[src/rtl/ex_stage.sv]
// Execute stage: ALU, Z/N flags, branch/jump resolution and the EX/MEM register,
// with a down-counter that squashes the wrong-path instructions behind a taken transfer.
module ex_stage #(
    parameter int SQUASH_SLOTS = 2
) (
    input  logic        clk,
    input  logic        rst_n,
    input  logic        in_valid,
    input  logic        stall,
    input  logic        branch_z,
    input  logic        branch_n,
    input  logic        jump,
    input  logic        jump_mem,
    input  logic        mem_read,
    input  logic        mem_write,
    input  logic        mem_to_reg,
    input  logic        reg_wrt,
    input  logic        alu_src,
    input  logic        svpc,
    input  logic        add,
    input  logic        sub,
    input  logic        inc,
    input  logic        neg,
    input  logic [31:0] imm,
    input  logic [5:0]  rd,
    input  logic [31:0] rs1_val,
    input  logic [31:0] rs2_val,
    input  logic [31:0] pc,
    output logic        out_valid,
    output logic [31:0] alu_result,
    output logic [31:0] store_data,
    output logic [5:0]  rd_out,
    output logic        mem_read_out,
    output logic        mem_write_out,
    output logic        mem_to_reg_out,
    output logic        reg_wrt_out,
    output logic        jump_mem_out,
    output logic        flag_z,
    output logic        flag_n,
    output logic        redirect,
    output logic [31:0] redirect_pc,
    output logic        squash_active
);

    localparam logic [2:0] SquashLoad = 3'(SQUASH_SLOTS);

    logic [2:0]  squashCnt;
    logic [31:0] opB;
    logic [31:0] aluRes;
    logic        accept;
    logic        taken;
    logic        flagOp;

    assign opB = alu_src ? imm : rs2_val;

    always_comb begin
        aluRes = rs1_val;
        if (svpc)     aluRes = pc + imm;
        else if (add) aluRes = rs1_val + opB;
        else if (sub) aluRes = rs1_val - opB;
        else if (inc) aluRes = rs1_val + 32'd1;
        else if (neg) aluRes = 32'd0 - rs1_val;
    end

    assign accept = in_valid & ~stall & (squashCnt == 3'd0);
    assign flagOp = add | sub | inc | neg;
    // Branches see the flags from the previous ALU op, not this instruction's result.
    assign taken  = accept & (jump | jump_mem | (branch_z & flag_z) | (branch_n & flag_n));
    assign squash_active = (squashCnt != 3'd0);

    always_ff @(posedge clk or negedge rst_n) begin
        if (!rst_n) begin
            out_valid      <= 1'b0;
            alu_result     <= '0;
            store_data     <= '0;
            rd_out         <= '0;
            mem_read_out   <= 1'b0;
            mem_write_out  <= 1'b0;
            mem_to_reg_out <= 1'b0;
            reg_wrt_out    <= 1'b0;
            jump_mem_out   <= 1'b0;
            flag_z         <= 1'b0;
            flag_n         <= 1'b0;
            redirect       <= 1'b0;
            redirect_pc    <= '0;
            squashCnt      <= '0;
        end else if (stall) begin
            redirect <= 1'b0;
        end else begin
            redirect       <= taken & ~jump_mem;
            out_valid      <= accept;
            mem_read_out   <= accept & mem_read;
            mem_write_out  <= accept & mem_write;
            mem_to_reg_out <= accept & mem_to_reg;
            reg_wrt_out    <= accept & reg_wrt;
            jump_mem_out   <= accept & jump_mem;
            if (accept) begin
                alu_result <= aluRes;
                store_data <= rs2_val;
                rd_out     <= rd;
                if (flagOp) begin
                    flag_z <= (aluRes == 32'd0);
                    flag_n <= aluRes[31];
                end
            end
            if (taken) begin
                squashCnt   <= SquashLoad;
                redirect_pc <= rs1_val;
            end else if (in_valid && squashCnt != 3'd0) begin
                squashCnt <= squashCnt - 3'd1;
            end
        end
    end

endmodule

[config.mk]
export PLATFORM = asap7
export DESIGN_NAME = ex_stage
export DESIGN_NICKNAME = d
export VERILOG_FILES = /design/src/rtl/ex_stage.sv
export SDC_FILE = /design/constraint.sdc
export NUM_CORES = 1
export LEC_CHECK = 0
export BUFFER_PORTS_ARGS = -buffer_cell BUFx2_ASAP7_75t_R
export CAP_MARGIN = 20
export CORE_MARGIN = 3
export CORE_UTILIZATION = 35
export CORNER = WC
export DETAILED_ROUTE_END_ITERATION = 10
export RECOVER_POWER = 25
export SLEW_MARGIN = 30
export SYNTH_ARGS = -nofsm -noshare
export SYNTH_HDL_FRONTEND = slang
export SYNTH_SLANG_ARGS = --single-unit
[constraint.sdc]
# times in ps, capacitances in fF
create_clock -name clk -period 1050 [get_ports clk]
set_clock_uncertainty 15 [all_clocks]
set_input_delay 105 -clock clk [delete_from_list [all_inputs] [get_ports clk]]
set_output_delay 105 -clock clk [all_outputs]
set_load 5 [all_outputs]
## Word-level counts from Yosys, hierarchy flattened

Cells that the tools add are included.

- Bitwise gates (word level): 19
- Multiplexer cells: 9
- Reduce and logical (&&, ||, !) cells: 9
- $add $sub $neg: 6

Operators by type and width:

| operator | number |
|---|---|
| $mux 32 | 6 |
| $add 32x32->32 | 2 |
| $add 32x1->32 const B | 1 |
| $logic_not 32->1 | 1 |
| $sub 1x32->32 const A | 1 |
| $sub 32x32->32 | 1 |
| $and 1x1->1 | 11 |
| $mux 3 | 2 |
| $or 1x1->1 | 6 |
| $reduce_and 2->1 | 3 |
| $logic_not 3->1 | 1 |
| $reduce_and 3->1 | 1 |
| $reduce_bool 3->1 | 1 |
| $sub 3x1->3 const B | 1 |
| $not 1->1 | 2 |
| $reduce_bool 2->1 | 1 |
| $logic_and 1x1->1 | 1 |
| $mux 1 | 1 |

- Output and inout bits: 112
- Logic and storage cells: 57
- Register bits: 114

## Depth between registers and ports, before layout

Gate-level depths: netlist (run 1).

- Depth in word-level cells: 7
- Mapped depth: 18

## Worst setup path after synthesis (run 1)

Ideal clock, no wire load.

- Path type: input port to flip-flop
- Start: input port alu_src
- End: register flag_z
- Required time: 1,001.2 ps
- Path slack: 128.1 ps
- Path buffers: 3
- Stages on the path: 18
- Arrival: 873.1 ps
- Cells stage by stage: BUFx12f > INVx4 > BUFx3 > BUFx4f > AO21x1 > NAND2x1 > FAx1 > MAJx2 > MAJx2 > AND5x1 > OR4x2 > AO31x2 > AO21x1 > XNOR2x2 > AO211x2 > AND5x1 > AND5x1 > AO21x2

- Cells in the longest elaborated chain, start to end: 6
- Elaborated cells on any way between the ends: 7
- Those cells by class: add/sub: 2; mux: 4; reduce/logical: 1

RTL lines:

| what | line | RTL |
|---|---|---|
| start, declared | 18 | `input logic alu_src,` |
| $mux 32 * | 54 | `assign opB = alu_src ? imm : rs2_val;` |
| $sub 32x32->32 | 60 | `else if (sub) aluRes = rs1_val - opB;` |
| $mux 32 | 60 |  |
| $mux 32 * | 59 | `else if (add) aluRes = rs1_val + opB;` |
| $mux 32 * | 58 | `if (svpc) aluRes = pc + imm;` |
| $logic_not 32->1 * | 102 | `flag_z <= (aluRes == 32'd0);` |
| end signal, assigned | 102 |  |
| end, declared | 38 | `output logic flag_z,` |

Every way passes the cells marked *; elsewhere a longest branch is shown, timed or not.
A chain may end at the register's enable or synchronous reset.

## Worst setup path after layout (run 1)

Same ends and word-level chain as after synthesis.

==> impl_metrics.env, run 1 <==
export IMPL_cts_sinks=114
export IMPL_cts_buffer_depth=2
export IMPL_rsz0062_at_grt="false"
export IMPL_dp_worst_setup_slack_ps=70.4
export IMPL_setup_tns_ps=0
export IMPL_critPathCaptureType="flip-flop"
export IMPL_core_area_sq_um=598
export IMPL_cts_max_level=4
export IMPL_crit_fanout=23
export IMPL_critPathMaxStageDelay_ps=79
export IMPL_postPlaceCellArea_sq_um=236
export IMPL_dp_cells=2248
export IMPL_min_delay_start="rs1_val[31]"
export IMPL_setup_ws_ps=173
export IMPL_stdcell_count=2293
export IMPL_max_freq_ghz=1.14
export IMPL_seq_area_frac_synth_pct=20.3
export IMPL_power_density_nw_per_um2=3220
export IMPL_post_route_min_period_ps=877
export IMPL_finish_instance_area_sq_um=245
export IMPL_cts_made_buffers=17
export IMPL_status="complete, no violations"
export IMPL_postCtsSetupRepairBufs=0
export IMPL_rr_startpoint="squashCnt[0]"
export IMPL_p_leak_nw=2530
export IMPL_grt_first_pass_wirelength_um=10000
export IMPL_drive_gt1_share_pct=46.6
export IMPL_period_share_pct=83.5
export IMPL_drc=0
export IMPL_vias_per_cell=7.94
export IMPL_slew_violations=0
export IMPL_clk_latency_ps=119
export IMPL_regToRegSetupSlack_ps=363
export IMPL_layout_commonest_cell="BUFx2"
export IMPL_grt_max_degree=77
export IMPL_synthCells=1773
export IMPL_tritoncts="done"
export IMPL_area_growth_syn_to_layout_pct=14.9
export IMPL_rows=90
export IMPL_fp_dieArea_sq_um=941
export IMPL_cp_arrival_ps=938
export IMPL_holdWs_ps=17.8
export IMPL_nets=2255
export IMPL_holdPathEnd="redirect_pc[31]"
export IMPL_grt_pass1_vias=16100
export IMPL_hold_depth=2
export IMPL_syn_avg_cell_area_sq_um=0.120
export IMPL_crit_chain="BUFx4 > BUFx3 > NAND2x2 > OA21x2 > XNOR2x2 > AND4x2 > AND4x1 > AOI211x1 > XNOR2x2 > OA211x2 > NOR2x1 > AND5x1 > AND5x1 > AND5x1 > AO21x2"
export IMPL_synth_distinct_cells=52
export IMPL_grt_total_usage_pct=8.75
export IMPL_reg2reg_depth=12
export IMPL_cp_slowest_cell="BUFx3"
export IMPL_final_core_util_pct=41.0
export IMPL_detail_route_antenna_nets=0
export IMPL_path_common_cell="AND5x1"
export IMPL_max_slew_margin_pct=23.6
export IMPL_setup_viol=0
export IMPL_routedWlPerCell_um=3.08
export IMPL_wl_um=7070
export IMPL_drv_cap=0
export IMPL_drt_first_iter_violations=430
export IMPL_cp_top_family="simple AND/OR/NAND/NOR gates"
export IMPL_vias=18200
export IMPL_ir_drop_mv=1.40
export IMPL_tightest_slew_ps=244
export IMPL_async_flop_share_pct=100
export IMPL_crit_path_start_kind="primary input"
export IMPL_cts_root_buf="BUFx8"
export IMPL_ios=264
export IMPL_clkTransAtPathRegs_ps=19
export IMPL_fin_total_pwr_mw=0.788
export IMPL_synth_main_ff_cell="DFFASRHQNx1"
export IMPL_die_x_um=30.7
export IMPL_layout_common_cells="280 x BUFx2, 215 x AO21x1, 206 x AND2x2, 183 x INVx1, 115 x XNOR2x2"
export IMPL_fillCellCount=3130
export IMPL_hold_class="primary input to flip-flop"
export IMPL_crit_type="primary input to flip-flop"
export IMPL_finalWeightedCongestion=0.613
export IMPL_die_h_um=30.7
export IMPL_antennaDiodeCount=0
export IMPL_yosys_warnings=1
export IMPL_dp_hpwl_um=5840
export IMPL_start_util_pct=35.6
export IMPL_crit_buf_inv=2
export IMPL_required_ps=1111
export IMPL_ys_seq_elements=114
export IMPL_finalHoldViolations=0
export IMPL_reg2reg_to="flag_z"
export IMPL_port_buffers=263
export IMPL_drtPass1Iterations=4
export IMPL_gr_total_overflow=0
export IMPL_netlist_area_sq_um=213
==> report_power, final <==
| group | switching, mW | internal [mW] | total (mW) |
|---|---|---|---|
| combinational | 0.254 | 0.190 | 0.446 |
| sequential | 0.0206 | 0.166 | 0.187 |
| clock | 0.0572 | 0.0978 | 0.155 |
| total | 0.332 | 0.454 | 0.788 |
==> worst max-delay path by stage <==
| stage | start | end | slack [ps] | depth (start not counted) |
|---|---|---|---|---|
| after floorplan | alu_src | flag_z | 128 | 18 |
| after global placement | alu_src | flag_z | 82 | 16 |
| after detailed placement | alu_src | flag_z | 70 | 16 |
| after CTS | alu_src | flag_z | 192 | 16 |
| after global routing | alu_src | flag_z | 166 | 15 |
| final | alu_src | flag_z | 173 | 15 |
==> repair_timing <==
item                      CTS  global route
hold endpoints to repair   21             3
hold buffers                6             1
gates resized for setup     0             0
==> cell usage after synthesis, types with 2 or more instances <==
| cell type | instances | area, sq um |
|---|---|---|
| OA222x2 | 4 | 0.700 |
| AO31x2 | 15 | 3.50 |
| NAND3x1 | 8 | 1.28 |
| AOI21x1 | 28 | 3.27 |
| AO22x1 | 15 | 1.97 |
| OA21x2 | 71 | 7.25 |
| AOI22x1 | 9 | 1.31 |
| NOR3x1 | 6 | 0.962 |
| NOR2x1 | 68 | 5.95 |
| BUFx4f | 3 | 0.350 |
| AO211x2 | 5 | 1.17 |
| AOI211x1 | 10 | 1.75 |
| AO21x1 | 215 | 18.8 |
| AO21x2 | 3 | 0.306 |
| BUFx12f | 3 | 0.787 |
| AND5x1 | 9 | 1.05 |
| OR2x2 | 31 | 2.71 |
| XNOR2x2 | 115 | 18.4 |
| AO221x1 | 23 | 3.35 |
| OAI22x1 | 3 | 0.437 |
| AO32x1 | 12 | 1.40 |
| AND3x1 | 67 | 5.86 |
| OAI21x1 | 36 | 4.20 |
| FAx1 | 3 | 0.612 |
| AOI221x1 | 10 | 2.04 |
| OR4x1 | 24 | 2.45 |
| OR3x2 | 2 | 0.204 |
| BUFx6f | 2 | 0.292 |
| XNOR2x1 | 5 | 0.875 |
| MAJx2 | 88 | 11.5 |
| DFFASRHQNx1 | 114 | 43.2 |
| XOR2x2 | 53 | 8.50 |
| OR5x1 | 5 | 0.583 |
| NAND2x1 | 70 | 6.12 |
| OA22x2 | 5 | 0.729 |
| OA31x2 | 6 | 1.31 |
| AND4x1 | 43 | 4.39 |
| BUFx2 | 85 | 6.20 |
| AND2x2 | 206 | 18.0 |
| OR3x1 | 49 | 4.29 |
| BUFx3 | 3 | 0.262 |
| OA211x2 | 48 | 5.60 |
| INVx1 | 184 | 8.05 |
==> registers in the layout (all words and copies together), names as in the netlist <==
signal / count
mem_write_out: 1
store_data: 32
redirect_pc: 32
reg_wrt_out: 1
alu_result: 32
flag_z: 1
flag_n: 1
out_valid: 1
rd_out: 6
squashCnt: 3
jump_mem_out: 1
redirect: 1
mem_to_reg_out: 1
mem_read_out: 1
==> logic make-up (layout without fill, tap and decap cells) <==
kind of cell             after synthesis  after routing  synth area share [%]
adder cells (fa/ha/maj)               91             91                  5.70
AND/OR/NAND/NOR                      592            592                  25.5
AO/OA/AOI/OAI                        521            521                  27.9
buffers and inverters                281            508                  7.51
XOR/XNOR                             173            173                  13.0
other                                  1            114                0.0205
flip-flops                           114            114                  20.3
==> cell type report <==
type	count	area [sq um]	area share, %
clock inverters	12	1.60	0.654
well taps	180	5.25	2.14
tie cells	114	4.99	2.03
inverters	185	8.15	3.33
multi-input cells	1377	154	62.8
repair buffers	291	22.1	9.02
clock buffers	20	5.79	2.36
flip-flops and latches	114	43.2	17.6
==> worst register-to-register path: cells and delay by family, from the launching register on <==
kind            cells  stage delay, ps
compound gates      2              56
buf+inv             1              37
flops               1             102
simple gates        9             442
==> layer usage <==
metal | vias to the layer above | track usage (%) | part of all wire, % | wire (um)
M4 | 204 | 4.05 | 12 | 846
M7 | - | 0 | 0 | 0
M5 | 2 | 3.32 | 5.7 | 400
M6 | 0 | 0 | 0 | 0
M2 | 10100 | 18.0 | 35 | 2490
M1 | 6718 | - | - | -
M3 | 1148 | 17.4 | 47 | 3330
Power figures use the tool's default switching activity.
==> run 2: changes to the inputs <==
==> constraint.sdc (replaced) <==
# times in ps, capacitances in fF
create_clock -name clk -period 705 [get_ports clk]
set_clock_uncertainty 15 [all_clocks]
set_input_delay 70.5 -clock clk [delete_from_list [all_inputs] [get_ports clk]]
set_output_delay 70.5 -clock clk [all_outputs]
set_load 5 [all_outputs]
==> run 2 against run 1 <==
Clock power is 56% higher; sequential power grew 49%; die area unchanged; via count is 12% higher; largest cell class unchanged; combinational power up 66%; the run now ends with setup timing unresolved; sequential share of layout area shrank 2.6 points; hold slack got worse by 10 ps.
==> impl_metrics.env, run 2 (synthesized netlist as in run 1, its figures left out) <==
export IMPL_status="complete, but fails checks"
export IMPL_violations="setup timing"
export IMPL_cp_top_family="simple AND/OR/NAND/NOR gates"
export IMPL_rsz0062_at_grt="true"
export IMPL_die_x_um=30.7
export IMPL_grt_first_pass_wirelength_um=10900
export IMPL_cts_max_level=4
export IMPL_fillCellCount=3214
export IMPL_finalWeightedCongestion=0.631
export IMPL_drive_gt1_share_pct=57.4
export IMPL_port_buffers=263
export IMPL_postPlaceCellArea_sq_um=271
export IMPL_setup_viol=2
export IMPL_crit_chain="BUFx12f > AND2x4 > AO21x1 > NAND2x1 > FAx1 > MAJx2 > MAJx2 > AND5x2 > OR4x2 > AND4x1 > AO221x1 > NOR2x1 > AND5x1 > AND5x1 > AND5x1 > AO21x2"
export IMPL_tightest_slew_ps=306
export IMPL_largestRegisters="alu_result (32), redirect_pc (32), store_data (32)"
export IMPL_max_freq_ghz=1.38
export IMPL_wl_um=7580
export IMPL_p_leak_nw=3180
export IMPL_stdcell_count=2810
export IMPL_finish_instance_area_sq_um=287
export IMPL_path_common_cell="AND5x1"
export IMPL_drv_cap=0
export IMPL_power_density_nw_per_um2=4390
export IMPL_dp_cells=2691
export IMPL_cts_sinks=114
export IMPL_rows=90
export IMPL_tritoncts="done"
export IMPL_cts_root_buf="BUFx8"
export IMPL_regArea_sq_um=43.2
export IMPL_multiInputGateArea_sq_um=155
export IMPL_nets=2772
export IMPL_routedWlPerCell_um=2.70
export IMPL_cts_made_buffers=17
export IMPL_drt_first_iter_violations=357
export IMPL_detail_route_antenna_nets=0
export IMPL_grt_max_degree=49
export IMPL_clkTransAtPathRegs_ps=19
export IMPL_area_growth_syn_to_layout_pct=34.6
export IMPL_finalHoldViolations=0
export IMPL_dr_wl_m3_um=3690
export IMPL_clk_latency_ps=120
export IMPL_grt_pass1_vias=18400
export IMPL_vias=20300
export IMPL_antennaDiodeCount=0
export IMPL_layout_common_cells="722 x BUFx2, 212 x AO21x1, 202 x AND2x2, 183 x INVx1, 115 x XNOR2x2"
export IMPL_drc=0
export IMPL_die_h_um=30.7
export IMPL_layout_commonest_cell="BUFx2"
export IMPL_ios=264
export IMPL_slew_violations=0
export IMPL_post_route_min_period_ps=723
export IMPL_drtPass1Iterations=4
export IMPL_crit_type="primary input to flip-flop"
export IMPL_crit_buf_inv=1
export IMPL_crit_fanout=6
export IMPL_gr_total_overflow=0
export IMPL_core_area_sq_um=598
export IMPL_dr_wl_m4_um=920
export IMPL_cp_slowest_cell="OR4x2"
export IMPL_required_ps=766
export IMPL_fp_dieArea_sq_um=941
export IMPL_drt_m2_wl_um=2650
export IMPL_grt_total_usage_pct=9.42
export IMPL_start_util_pct=35.6
export IMPL_ir_drop_mv=1.55
export IMPL_setup_ws_ps=-18.5
export IMPL_critPathMaxStageDelay_ps=85
export IMPL_critPathCaptureType="flip-flop"
export IMPL_cts_buffer_depth=2
export IMPL_period_share_pct=103
export IMPL_crit_path_start_kind="primary input"
export IMPL_hold_class="primary input to flip-flop"
export IMPL_max_slew_margin_pct=4.31
export IMPL_vias_per_cell=7.24
export IMPL_cp_arrival_ps=784
export IMPL_dp_hpwl_um=6390
==> run 2: through the flow <==
stage	setup TNS, ps	util, %	hold slack [ps]	power [mW]	worst slack, ps
floorplan	-431	-	27.3	0.788	-131
global placement	-1990	45.3	69.3	1.01	-158
detailed placement	-2136	45.3	69.8	1.01	-166
CTS	-24.9	47.7	0.887	1.27	-20.5
global route	-14.6	48.0	1.52	1.31	-14.6
finish	-19.1	48.0	7.63	1.26	-18.5
==> run 2: timing repair <==
| action | 4_1_cts | 5_1_grt |
|---|---|---|
| pin swaps | 18 | 23 |
| hold endpoints to repair | 100 | 0 |
| setup buffers | 4 | 9 |
| setup endpoints to repair | 5 | 2 |
| hold buffers | 72 | 0 |
==> run 2: final timing paths <==
kind	start	end	slack [ps]	depth (start not counted)
setup / recovery	alu_src	flag_z	-18	16
hold / removal	rs1_val[8]	redirect_pc[8]	8	3
setup reg to reg	squashCnt[0]	flag_z	49	12
hold reg to reg	alu_result[25]	alu_result[25]	69	1
max in group asynchronous	rst_n	redirect_pc[23]	504	4
min in group asynchronous	rst_n	redirect_pc[24]	81	4
==> run 2: final cells by class <==
type,instances,share of cell area [%]
Sequential cell,114,15.1
Tie cell,114,1.74
Multi-Input combinational cell,1377,54.0
Clock inverter,10,0.579
Inverter,185,2.86
Clock buffer,22,2.20
Tap cell,180,1.83
Timing Repair Buffer,808,21.8
==> run 2: power breakdown <==
part           switching, mW  total [mW]  internal, mW
logic                  0.400       0.739         0.337
registers             0.0309       0.279         0.248
clock network         0.0854       0.242         0.157
total                  0.516        1.26         0.741
==> run 2: worst reg2reg max path: cells and delay by family (launching register included) <==
family                 cells  stage delay, ps
AND/OR/NAND/NOR            9             423
AO/OA/AOI/OAI              2              63
buffers and inverters      1              17
flip-flops                 1             101
==> run 2: layer usage <==
layer	share of wire [%]	track usage, %	vias to the layer above
M5	4.3	2.79	0
M1	-	-	7753
M3	49	19.4	1218
M6	0	0	0
M2	35	19.3	11200
M4	12	4.19	188
M7	0	0	-
==> run 3: changes to the inputs <==
--- a/config.mk
+++ b/config.mk
@@ -12,6 +12,7 @@
 export CORNER = WC
 export DETAILED_ROUTE_END_ITERATION = 10
 export RECOVER_POWER = 25
+export SETUP_SLACK_MARGIN = 5.0
 export SLEW_MARGIN = 30
 export SYNTH_ARGS = -nofsm -noshare
 export SYNTH_HDL_FRONTEND = slang
==> run 3 against run 2 <==
The flow finishes with violations (slew limit, setup timing); critical endpoint unchanged; clock power shrank 3%; hold slack worse by 2.8 ps; sequential cell count did not move; global-route usage about the same; count of clock-buffer cells in the layout is the same; first-iteration DRC count rose by 4.2%; cell count is essentially flat; register-to-register slack worse by 7 ps.
==> impl_metrics.env, run 3 (synthesized netlist as in run 1, its figures left out) <==
export IMPL_status="complete, but fails checks"
export IMPL_violations="slew limit, setup timing"
export IMPL_die_h_um=30.7
export IMPL_grt_first_pass_wirelength_um=10800
export IMPL_fp_dieArea_sq_um=941
export IMPL_routedWlPerCell_um=2.69
export IMPL_wl_um=7550
export IMPL_setup_ws_ps=-13.1
export IMPL_cts_max_level=4
export IMPL_rsz0062_at_grt="true"
export IMPL_grt_max_degree=49
export IMPL_gr_total_overflow=0
export IMPL_area_growth_syn_to_layout_pct=34.1
export IMPL_max_freq_ghz=1.39
export IMPL_layout_common_cells="725 x BUFx2, 213 x AO21x1, 204 x AND2x2, 182 x INVx1, 115 x XNOR2x2"
export IMPL_cts_buffer_depth=2
export IMPL_crit_type="primary input to flip-flop"
export IMPL_antennaDiodeCount=0
export IMPL_cts_made_buffers=17
export IMPL_vias=20500
export IMPL_period_share_pct=102
export IMPL_finalHoldViolations=0
export IMPL_nets=2770
export IMPL_p_leak_nw=3180
export IMPL_power_density_nw_per_um2=4370
export IMPL_ios=264
export IMPL_slew_violations=49
export IMPL_drt_first_iter_violations=372
export IMPL_start_util_pct=35.6
export IMPL_detail_route_antenna_nets=0
export IMPL_largestRegisters="alu_result (32), redirect_pc (32), store_data (32)"
export IMPL_dp_cells=2675
export IMPL_dr_wl_m3_um=3700
export IMPL_vias_per_cell=7.29
export IMPL_cts_sinks=114
export IMPL_cts_root_buf="BUFx8"
export IMPL_rows=90
export IMPL_drive_gt1_share_pct=57.3
export IMPL_finalWeightedCongestion=0.638
export IMPL_critPathCaptureType="flip-flop"
export IMPL_tritoncts="done"
export IMPL_dp_hpwl_um=6400
export IMPL_hold_class="primary input to flip-flop"
export IMPL_drt_m2_wl_um=2600
export IMPL_die_x_um=30.7
export IMPL_stdcell_count=2808
export IMPL_core_area_sq_um=598
export IMPL_grt_pass1_vias=18400
export IMPL_grt_total_usage_pct=9.39
export IMPL_setup_tns_ps=-13.1
export IMPL_setup_viol=1
export IMPL_tightest_slew_ps=340
export IMPL_drv_cap=0
export IMPL_post_route_min_period_ps=718
export IMPL_clk_latency_ps=127
export IMPL_fin_total_pwr_mw=1.25
export IMPL_drc=0
export IMPL_max_slew_margin_pct=-6.27
export IMPL_drtPass1Iterations=5
export IMPL_required_ps=771
export IMPL_crit_path_start_kind="primary input"
export IMPL_dr_wl_m4_um=935
export IMPL_cp_arrival_ps=784
export IMPL_crit_fanout=8
export IMPL_port_buffers=263
export IMPL_ir_drop_mv=1.77
export IMPL_layout_commonest_cell="BUFx2"
export IMPL_clkTransAtPathRegs_ps=19
==> run 3: routing by layer <==
| metal | GRT usage, % | share of wire [%] | up-vias |
|---|---|---|---|
| M7 | 0 | 0 | - |
| M6 | 0 | 0 | 0 |
| M5 | 2.66 | 4.2 | 0 |
| M4 | 4.34 | 12 | 199 |
| M3 | 19.5 | 49 | 1271 |
| M2 | 19.1 | 34 | 11200 |
| M1 | - | - | 7749 |
==> run 3: path summary, 6_finish.rpt <==
path                       cells past startpoint           start         endpoint  slack, ps
max in group asynchronous                      5           rst_n    store_data[4]        303
min reg2reg                                    1  alu_result[28]   alu_result[28]         69
max reg2reg                                   12    squashCnt[0]           flag_z         41
min                                            3     rs1_val[24]  redirect_pc[24]          5
max                                           15      rs1_val[3]           flag_z        -13
min in group asynchronous                      4           rst_n   store_data[31]         72
==> run 3: power by group <==
part | switching (mW) | total, mW | internal [mW]
Clock | 0.0811 | 0.234 | 0.153
Sequential | 0.0304 | 0.278 | 0.248
Combinational | 0.399 | 0.739 | 0.337
Total | 0.510 | 1.25 | 0.737
==> run 3: per-stage QoR <==
step | hold slack (ps) | setup WS, ps | cell area [sq um] | util [%]
2_1_floorplan | 27.3 | -131 | 219 | -
3_3_place_gp | 69.4 | -152 | 270 | 45.1
3_5_place_dp | 70.0 | -161 | 271 | 45.2
4_1_cts | 1.01 | -7.24 | 285 | 47.6
5_1_grt | 0.171 | -18.6 | 286 | 47.8
6_report | 4.88 | -13.1 | 286 | 47.8
==> run 3: area by class of cell <==
| class | count | area (sq um) |
|---|---|---|
| tie cells | 114 | 4.99 |
| fillers | 3269 | 312 |
| flip-flops and latches | 114 | 43.2 |
| repair buffers | 806 | 62.7 |
| multi-input cells | 1377 | 155 |
| well taps | 180 | 5.25 |
| clock buffers | 22 | 6.14 |
| inverters | 185 | 8.22 |
| clock inverters | 10 | 0.889 |
==> run 3: worst max-delay path, stage by stage <==
cell and delay [ps]:
BUFx2 25, BUFx2 44, BUFx2 49, OA211x2 60
MAJx2 53, AO31x2 35, AND2x2 29, OR3x2 73
AND4x1 37, OR5x1 70, XNOR2x2 46, AOI22x1 30
AND5x1 69, AND5x1 58, AO21x2 31
==> run 3: timing repair <==
action,CTS,global route
hold buffers,83,12
endpoints found under the hold margin,130,12
pin swaps,11,12
endpoints found under the setup margin,8,2
cloned,0,0
resized for setup,16,6
setup buffers,4,2
